## src/rtl/bcd_addsub_seq.sv

```systemverilog
// Digit-serial signed-magnitude BCD add/subtract that time-shares one single-digit BCD adder.
// Define BCD_INPUT_CHECK_EN to add the invalid output and reject operands holding non-BCD digits.
module bcd_addsub_seq #(
   parameter int DIGITS = 4
) (
   input  logic                clk,
   input  logic                rst_n,
   input  logic                start,
   input  logic [4*DIGITS-1:0] a_bcd,
   input  logic                a_sign,
   input  logic [4*DIGITS-1:0] b_bcd,
   input  logic                b_sign,
   output logic                busy,
   output logic                done,
   output logic [4*DIGITS-1:0] result,
   output logic                result_sign,
   output logic                overflow
`ifdef BCD_INPUT_CHECK_EN
   ,
   output logic                invalid
`endif
);

   localparam int W     = 4 * DIGITS;
   localparam int IDX_W = (DIGITS > 1) ? $clog2(DIGITS) : 1;

   typedef enum logic [2:0] {S_IDLE, S_PASS1, S_EAC, S_FIX, S_DONE} state_t;

   function automatic logic [3:0] nines_comp(input logic [3:0] d);
      return 4'd9 - d;
   endfunction

   // Returns {carry_out, sum_digit}.
   function automatic logic [4:0] bcd_add(input logic [3:0] x, input logic [3:0] y, input logic cin);
      logic [4:0] s;
      s = {1'b0, x} + {1'b0, y} + {4'b0000, cin};
      if (s > 5'd9) return {1'b1, s[3:0] + 4'd6};
      return {1'b0, s[3:0]};
   endfunction

`ifdef BCD_INPUT_CHECK_EN
   function automatic logic has_bad_digit(input logic [W-1:0] v);
      for (int i = 0; i < DIGITS; i++)
         if (v[i*4 +: 4] > 4'd9) return 1'b1;
      return 1'b0;
   endfunction
`endif

   state_t           state_q, state_d;
   logic [W-1:0]     op_p_q, op_p_d;   // positive operand (or A on effective add)
   logic [W-1:0]     op_n_q, op_n_d;   // negative operand (or B on effective add)
   logic [W-1:0]     work_q, work_d;
   logic [IDX_W-1:0] idx_q, idx_d;
   logic             carry_q, carry_d;
   logic             sub_q, sub_d;
   logic             neg_q, neg_d;
   logic [W-1:0]     result_q, result_d;
   logic             result_sign_q, result_sign_d;
   logic             overflow_q, overflow_d;
`ifdef BCD_INPUT_CHECK_EN
   logic             invalid_q, invalid_d;
`endif

   logic [3:0] add_x, add_y, add_sum;
   logic       add_cout;
   logic       last_digit;

   assign last_digit = (idx_q == IDX_W'(DIGITS - 1));

   // NOTE: sequential state uses non-blocking assignments so every flop samples pre-edge values.
   always_ff @(posedge clk or negedge rst_n) begin
      if (!rst_n) begin
         state_q       <= S_IDLE;
         op_p_q        <= '0;
         op_n_q        <= '0;
         work_q        <= '0;
         idx_q         <= '0;
         carry_q       <= 1'b0;
         sub_q         <= 1'b0;
         neg_q         <= 1'b0;
         result_q      <= '0;
         result_sign_q <= 1'b0;
         overflow_q    <= 1'b0;
`ifdef BCD_INPUT_CHECK_EN
         invalid_q     <= 1'b0;
`endif
      end else begin
         state_q       <= state_d;
         op_p_q        <= op_p_d;
         op_n_q        <= op_n_d;
         work_q        <= work_d;
         idx_q         <= idx_d;
         carry_q       <= carry_d;
         sub_q         <= sub_d;
         neg_q         <= neg_d;
         result_q      <= result_d;
         result_sign_q <= result_sign_d;
         overflow_q    <= overflow_d;
`ifdef BCD_INPUT_CHECK_EN
         invalid_q     <= invalid_d;
`endif
      end
   end

   // The one shared digit adder: operand digits chosen by the current pass.
   // NOTE: every always_comb output gets a default first so no path infers a latch.
   always_comb begin
      add_x = 4'd0;
      add_y = 4'd0;
      case (state_q)
         S_PASS1: begin
            add_x = op_p_q[{idx_q, 2'b00} +: 4];
            add_y = sub_q ? nines_comp(op_n_q[{idx_q, 2'b00} +: 4]) : op_n_q[{idx_q, 2'b00} +: 4];
         end
         S_EAC:   add_x = work_q[{idx_q, 2'b00} +: 4];
         default: ;
      endcase
      {add_cout, add_sum} = bcd_add(add_x, add_y, carry_q);
   end

   logic fin, fin_neg, fin_ovf;

   always_comb begin
      state_d       = state_q;
      op_p_d        = op_p_q;
      op_n_d        = op_n_q;
      work_d        = work_q;
      idx_d         = idx_q;
      carry_d       = carry_q;
      sub_d         = sub_q;
      neg_d         = neg_q;
      result_d      = result_q;
      result_sign_d = result_sign_q;
      overflow_d    = overflow_q;
`ifdef BCD_INPUT_CHECK_EN
      invalid_d     = invalid_q;
`endif
      fin     = 1'b0;
      fin_neg = 1'b0;
      fin_ovf = 1'b0;

      case (state_q)
         S_IDLE: if (start) begin
            sub_d = a_sign ^ b_sign;
            if (a_sign && !b_sign) begin
               op_p_d = b_bcd;
               op_n_d = a_bcd;
            end else begin
               op_p_d = a_bcd;
               op_n_d = b_bcd;
            end
            neg_d   = a_sign;
            idx_d   = '0;
            carry_d = 1'b0;
            work_d  = '0;
            state_d = S_PASS1;
`ifdef BCD_INPUT_CHECK_EN
            if (has_bad_digit(a_bcd) || has_bad_digit(b_bcd)) begin
               state_d       = S_DONE;
               result_d      = '0;
               result_sign_d = 1'b0;
               overflow_d    = 1'b0;
               invalid_d     = 1'b1;
            end
`endif
         end
         S_PASS1: begin
            work_d[{idx_q, 2'b00} +: 4] = add_sum;
            carry_d = add_cout;
            idx_d   = idx_q + IDX_W'(1);
            if (last_digit) begin
               idx_d = '0;
               if (!sub_q) begin
                  fin     = 1'b1;
                  fin_neg = neg_q;
                  fin_ovf = add_cout;
               end else if (add_cout) begin
                  // End-around carry: the final carry becomes the initial carry of the ripple pass.
                  state_d = S_EAC;
               end else begin
                  state_d = S_FIX;
               end
            end
         end
         S_EAC: begin
            work_d[{idx_q, 2'b00} +: 4] = add_sum;
            carry_d = add_cout;
            idx_d   = idx_q + IDX_W'(1);
            if (last_digit) begin
               idx_d = '0;
               fin   = 1'b1;
            end
         end
         S_FIX: begin
            for (int i = 0; i < DIGITS; i++)
               work_d[i*4 +: 4] = nines_comp(work_q[i*4 +: 4]);
            fin     = 1'b1;
            fin_neg = (work_d != '0);
         end
         S_DONE:  state_d = S_IDLE;
         default: state_d = S_IDLE;
      endcase

      if (fin) begin
         state_d       = S_DONE;
         result_d      = work_d;
         result_sign_d = fin_neg;
         overflow_d    = fin_ovf;
`ifdef BCD_INPUT_CHECK_EN
         invalid_d     = 1'b0;
`endif
      end
   end

   always_comb begin
      busy        = (state_q == S_PASS1) || (state_q == S_EAC) || (state_q == S_FIX);
      done        = (state_q == S_DONE);
      result      = result_q;
      result_sign = result_sign_q;
      overflow    = overflow_q;
`ifdef BCD_INPUT_CHECK_EN
      invalid     = invalid_q;
`endif
   end

endmodule
```

## config.mk

```make
export PLATFORM = asap7
export DESIGN_NAME = bcd_addsub_seq
export DESIGN_NICKNAME = d
export VERILOG_FILES = /design/src/rtl/bcd_addsub_seq.sv
export SDC_FILE = /design/constraint.sdc
export NUM_CORES = 1
export LEC_CHECK = 0
export BUFFER_PORTS_ARGS = -buffer_cell BUFx2_ASAP7_75t_R
export CORE_MARGIN = 2
export CORE_UTILIZATION = 60
export CORNER = BC
export CTS_CLUSTER_DIAMETER = 8
export DETAILED_ROUTE_END_ITERATION = 8
export HOLD_SLACK_MARGIN = 2.0
export PLACE_DENSITY = 0.87
export SLEW_MARGIN = 40
export SYNTH_ARGS = -nofsm -noshare
export SYNTH_HDL_FRONTEND = slang
export SYNTH_SLANG_ARGS = --single-unit
export TNS_END_PERCENT = 20
```

## constraint.sdc

```tcl
# times in ps, capacitances in fF
create_clock -name clk -period 1040 [get_ports clk]
set_clock_uncertainty 15 [all_clocks]
set_input_delay 104 -clock clk [delete_from_list [all_inputs] [get_ports clk]]
set_output_delay 104 -clock clk [all_outputs]
set_load 1 [all_outputs]
```

==> results.yml, run 1 <==
logic_synthesis:
  synthDistinctLibCells: 37
  syn_area_um2: 73.5
  syn_avg_cell_area_um2: 0.130
  synthCells: 564
  ys_seq_area_frac: 0.382
  ys.warnings.count: 1
  ys_ff_latch: 74
cts:
  ctsHoldBuffers: 0
  cts_resized: 0
  path_clk_slew_ps: 17
  cts_setup_buffers: 0
  cts_root_buf: "BUFx4"
  htreeDepth: 3
  clk_path_buf_depth: 2
  clkSinkCount: 74
  cts_buffers: 9
  cts_tree: "built"
  insertion_delay_ps: 47
pwr:
  ir_drop_mv: 4.49
  powerDensity_mw_per_mm2: 10200
  p_leak_nw: 42.4
final_layout:
  mostFrequentLayoutCells: "75 x INVx1, 74 x NAND2x1, 74 x DFFASRHQNx1, 74 x TIEHIx1"
  layout-drive-gt1-share: 0.313
  final_common_cell: "INVx1"
  antenna_cells: 0
  area_growth_syn_to_layout_pct: 12.9
  finish.instance_area_um2: 82.9
  layout.nets: 713
floorplan:
  core.rowCount: 40
  io_pins: 57
  die-area_um2: 227
  die_w_um: 15.1
  core_area_um2: 118
  initial_core_util: 0.621
  die_h_um: 15.1
timing:
  setup_violations: 0
  worst_slew_pin_slew_ps: 180
  relSlewSlack: 0.437
  post-route-period-util: 0.525
  tns_ps: 0
  period_needed_ps: 546
  finalHoldViolations: 0
  fin_ws_ps: 494
  max_freq_mhz: 1830
  rsz0062_at_grt: "no"
  slew_violations: 0
drt:
  vias_per_cell: 7.39
  drc: 0
  avgRoutedWirePerCell_um: 1.99
  ant_nets: 0
  dr.pass1.iters: 4
  via_count: 5593
  drt_iter0_drc: 173
  wl_mm: 1.51
min_path:
  hold_class: "reg2reg"
  worstHoldStart: "overflow"
  whs_path_depth: 1
  worstHoldEndpoint: "overflow"
setup_path:
  rr_startpoint: "idx_q[1]"
  r2r_end: "work_q[14]"
  worst_setup_path_start_kind: "register"
  r2r_slack_ps: 494
  cp.arrival_ps: 574
  cp_data_required_time_ps: 1068
  worstPathMaxFanout: 22
  path_class: "reg2reg"
  critPathCaptureType: "register"
  rr_worst_depth: 15
global_route:
  grtUsageTotal: 0.0784
  grt_start_max_net_pins: 58
  grt_pass1_wl_mm: 2.39
  grt_pass1_vias: 4890
  gr-total-overflow: 0
place:
  dpl-instance-area_um2: 80.6
  dpl.hpwl_mm: 1.16
  pre_cts_ws_ps: 506
  routabilityCongestion: 0.629
  portBuffers: 56
run:
  max-cap-violations: 0
run_status:
  status: "finished clean"
-- flip-flops by register name, summed over array words and instances, names as in the netlist --
| name | flops |
|---|---|
| state_q | 3 |
| work_q | 16 |
| result | 16 |
| idx_q | 2 |
| op_n_q | 16 |
| carry_q | 1 |
| overflow | 1 |
| sub_q | 1 |
| op_p_q | 16 |
| neg_q | 1 |
| result_sign | 1 |
-- Yosys cell counts --
library cell / instances / area share
AND2x2: 22 / 0.026
AND2x4: 1 / 0.0020
AND3x1: 11 / 0.013
AND4x1: 5 / 0.0069
AO211x2: 1 / 0.0032
AO21x1: 53 / 0.063
AO21x2: 1 / 0.0014
AO221x1: 6 / 0.012
AO22x1: 7 / 0.013
AO31x2: 1 / 0.0032
AO32x1: 7 / 0.011
AOI21x1: 36 / 0.057
BUFx2: 32 / 0.032
BUFx3: 4 / 0.0048
BUFx6f: 1 / 0.0020
DFFASRHQNx1: 74 / 0.38
FAx1: 3 / 0.0083
INVx1: 75 / 0.045
INVx2: 1 / 0.00079
MAJx2: 1 / 0.0018
NAND2x1: 74 / 0.088
NAND3x1: 1 / 0.0022
NOR2x1: 6 / 0.0071
NOR3x1: 3 / 0.0065
OA211x2: 57 / 0.090
OA21x2: 35 / 0.049
OA22x2: 3 / 0.0060
OA31x2: 1 / 0.0030
OAI21x1: 13 / 0.021
OAI22x1: 1 / 0.0020
OR2x2: 8 / 0.0095
OR3x1: 8 / 0.0095
OR4x1: 5 / 0.0069
OR5x1: 3 / 0.0048
TIEHIx1: 1 / 0.00060
XNOR2x2: 2 / 0.0044
XOR2x2: 1 / 0.0022
-- worst max path at each step --
stage                     startpoint          to  depth (start not counted)
after floorplan             idx_q[0]  work_q[14]                         20
after global placement      idx_q[1]  work_q[14]                         15
after detailed placement    idx_q[1]  work_q[14]                         15
after CTS                   idx_q[1]  work_q[14]                         15
after global routing        idx_q[1]  work_q[14]                         15
final                       idx_q[1]  work_q[14]                         15
-- area by class of cell --
| class | instances | area, µm² |
|---|---|---|
| Timing Repair Buffer | 62 | 4.72 |
| Multi-Input combinational cell | 376 | 39.2 |
| Tap cell | 80 | 2.33 |
| Tie cell | 74 | 3.24 |
| Sequential cell | 74 | 28.1 |
| Inverter | 76 | 3.34 |
| Fill cell | 646 | 35.4 |
| Clock buffer | 15 | 2.04 |
-- per-layer routing --
layer / GRT usage / vias up / wire length [µm]
M1: - / 2090 / -
M2: 0.175 / 3023 / 526
M3: 0.159 / 428 / 765
M4: 0.0269 / 46 / 183
M5: 0.0192 / 4 / 34
M6: 0.000531 / 2 / 1
M7: 0.00126 / - / 0
-- through the flow --
stage                util  cells  hold WS (ps)  power [W]
CTS                 0.698    755          24.6   0.000838
floorplan               -    637          22.4   0.000691
detailed placement  0.681    740          24.4   0.000754
global placement    0.681    740          24.2   0.000744
global route        0.701    757          25.5   0.000870
finish              0.701    757          24.3   0.000843
-- cell families (layout without fill, tap and decap cells) --
group                      count (synthesis)  count (layout)  synth area share
xor gates and xnor gates                   3               3           0.00655
buffers and inverters                    113             153            0.0839
DFF                                       74              74             0.382
AOI/OAI and AO/OA                        222             222             0.334
and+or+nand+nor                          147             147             0.183
other                                      1              74          0.000595
adders and majority gates                  4               4            0.0101
-- worst max-delay path: stages (launching register included) --
cell and delay, ps:
DFFASRHQNx1 85, INVx1 52, OA211x2 51, OR3x1 21, AO21x1 18, FAx1 16, INVx1 15, MAJx2 23
AOI21x1 11, FAx1 83, AO21x1 30, AND2x2 16, OA211x2 25, OR4x1 33, OA21x2 22, OA22x2 19
-- report_power, final --
| group | switching [W] | internal, W |
|---|---|---|
| logic | 0.000279 | 0.000250 |
| registers | 0.0000473 | 0.000181 |
| clock network | 0.0000359 | 0.0000497 |
| total | 0.000362 | 0.000481 |
Power figures use the tool's default switching activity.
==> run 2, diff against run 1 <==
==> constraint.sdc (replaced) <==
# times in ps, capacitances in fF
create_clock -name clk -period 570 [get_ports clk]
set_clock_uncertainty 15 [all_clocks]
set_input_delay 57 -clock clk [delete_from_list [all_inputs] [get_ports clk]]
set_output_delay 57 -clock clk [all_outputs]
set_load 1 [all_outputs]
==> run 2 against run 1 <==
  * Power up 80%
  * Sequential share of layout area up 0.13 points
  * Flip-flop and latch count unchanged
  * Largest cell class unchanged
  * First-iteration DRC count down 7.5%
==> results.yml, run 2 (same netlist as run 1, synthesis figures left out) <==
timing:
  slew_violations: 0
  hold-worst-slack_ps: 7.13
  period_needed_ps: 507
  relSlewSlack: 0.452
  finalHoldViolations: 0
  worst_slew_pin_slew_ps: 175
  rsz0062_at_grt: "no"
  setup_violations: 0
  tns_ps: 0
  post-route-period-util: 0.889
  max_freq_mhz: 1970
floorplan:
  io_pins: 57
  die-area_um2: 227
  initial_core_util: 0.621
  core.rowCount: 40
  core_area_um2: 118
  die_h_um: 15.1
  die_w_um: 15.1
setup_path:
  path_depth: 15
  path_buf_inv: 2
  critPathMaxStageDelay_ps: 90
  crit_start: "idx_q[0]"
  worst_setup_path_start_kind: "register"
  cp_data_required_time_ps: 599
  worstPathMaxFanout: 19
  slowest_stage: "DFFASRHQNx1"
  cp_cell_sequence: "BUFx3 > OA211x2 > OA21x2 > OAI21x1 > FAx1 > INVx1 > MAJx2 > AOI21x1 > FAx1 > AO21x1 > AND2x2 > OA211x2 > OR4x1 > OA21x2 > OA22x2"
  critPathCaptureType: "register"
  cp.arrival_ps: 536
  rr_startpoint: "idx_q[0]"
  path_class: "reg2reg"
  rr_worst_depth: 15
  cp_top_family: "compound AO/OA/AOI/OAI gates"
place:
  dpl.hpwl_mm: 1.18
  routabilityCongestion: 0.584
  portBuffers: 56
  post-place-cells: 742
  dpl-instance-area_um2: 80.8
cts:
  cts_buffers: 9
  clkSinkCount: 74
  insertion_delay_ps: 48
  path_clk_slew_ps: 17
  cts_tree: "built"
  htreeDepth: 3
  cts_resized: 0
  ctsHoldBuffers: 0
  clk_path_buf_depth: 2
  cts_setup_buffers: 0
  cts_root_buf: "BUFx4"
pwr:
  p_sw_w: 0.000662
  pwr-share-clk: 0.089
  p_leak_nw: 42.0
  ir_drop_mv: 6.90
  powerDensity_mw_per_mm2: 18400
  switching_share: 0.435
  internal_power_w: 0.000858
  combPwrFrac: 0.634
  p_seq_frac: 0.276
final_layout:
  layout.nets: 713
  finish.instance_area_um2: 82.6
  utilization: 0.698
  antenna_cells: 0
  layout-drive-gt1-share: 0.315
  final_common_cell: "INVx1"
  fin_cells: 757
  area_growth_syn_to_layout_pct: 12.5
  mostFrequentLayoutCells: "75 x INVx1, 74 x DFFASRHQNx1, 74 x TIEHIx1"
global_route:
  gr-total-overflow: 0
  grtUsageTotal: 0.0798
  grt_pass1_wl_mm: 2.45
  grt_pass1_vias: 4988
  grt_start_max_net_pins: 42
drt:
  vias_per_cell: 7.25
  drc: 0
  ant_nets: 0
  via_count: 5487
  drt_iter0_drc: 160
  avgRoutedWirePerCell_um: 1.98
  wl_mm: 1.50
  dr.pass1.iters: 4
run_status:
  status: "finished clean"
run:
  max-cap-violations: 0
min_path:
  hold_class: "in2async"
-- run 2: metal layers --
layer	vias to the layer above	track usage	wire length, µm
M1	2090	-	-
M2	2946	0.174	506
M3	404	0.167	775
M4	45	0.0300	192
M5	2	0.0166	27
M6	0	0	0
M7	-	0	0
-- run 2: area by class of cell --
cell class / instances / area (µm²)
multi-input combinational: 376 / 39.3
fill: 651 / 35.8
sequential: 74 / 28.1
timing repair buffer: 62 / 4.67
inverter: 76 / 3.34
tie: 74 / 3.24
tap: 80 / 2.33
clock buffer: 14 / 1.65
clock inverter: 1 / 0.0875
-- run 2: path summary, 6_finish.rpt --
| check | slack (ps) | to |
|---|---|---|
| setup / recovery | 63 | work_q[14] |
| hold / removal | 7 | result[9] |
| setup reg to reg | 63 | work_q[14] |
| hold reg to reg | 25 | op_n_q[6] |
| max in group asynchronous | 430 | op_n_q[8] |
| min in group clk | 21 | op_p_q[12] |
-- run 2: stage by stage --
step                      power [W]  worst slack [ps]
after floorplan             0.00126              50.4
after global placement      0.00136              84.9
after detailed placement    0.00138              70.4
after CTS                   0.00151              66.7
after global routing        0.00157              49.9
final                       0.00152              63.3
-- run 2: power by group through the flow --
stage               Sequential (W)  Clock (W)  Combinational [W]
finish                    0.000420   0.000136           0.000964
global route              0.000426   0.000142            0.00100
CTS                       0.000420   0.000136           0.000957
detailed placement        0.000425          0           0.000956
global placement          0.000423          0           0.000936
floorplan                 0.000396          0           0.000865
-- run 2: worst reg2reg max path: stages (launching register included) --
cell	delay [ps]
DFFASRHQNx1	90
BUFx3	41
OA211x2	29
OA21x2	17
OAI21x1	10
FAx1	22
INVx1	15
MAJx2	23
AOI21x1	11
FAx1	85
AO21x1	31
AND2x2	16
OA211x2	25
OR4x1	33
OA21x2	23
OA22x2	19
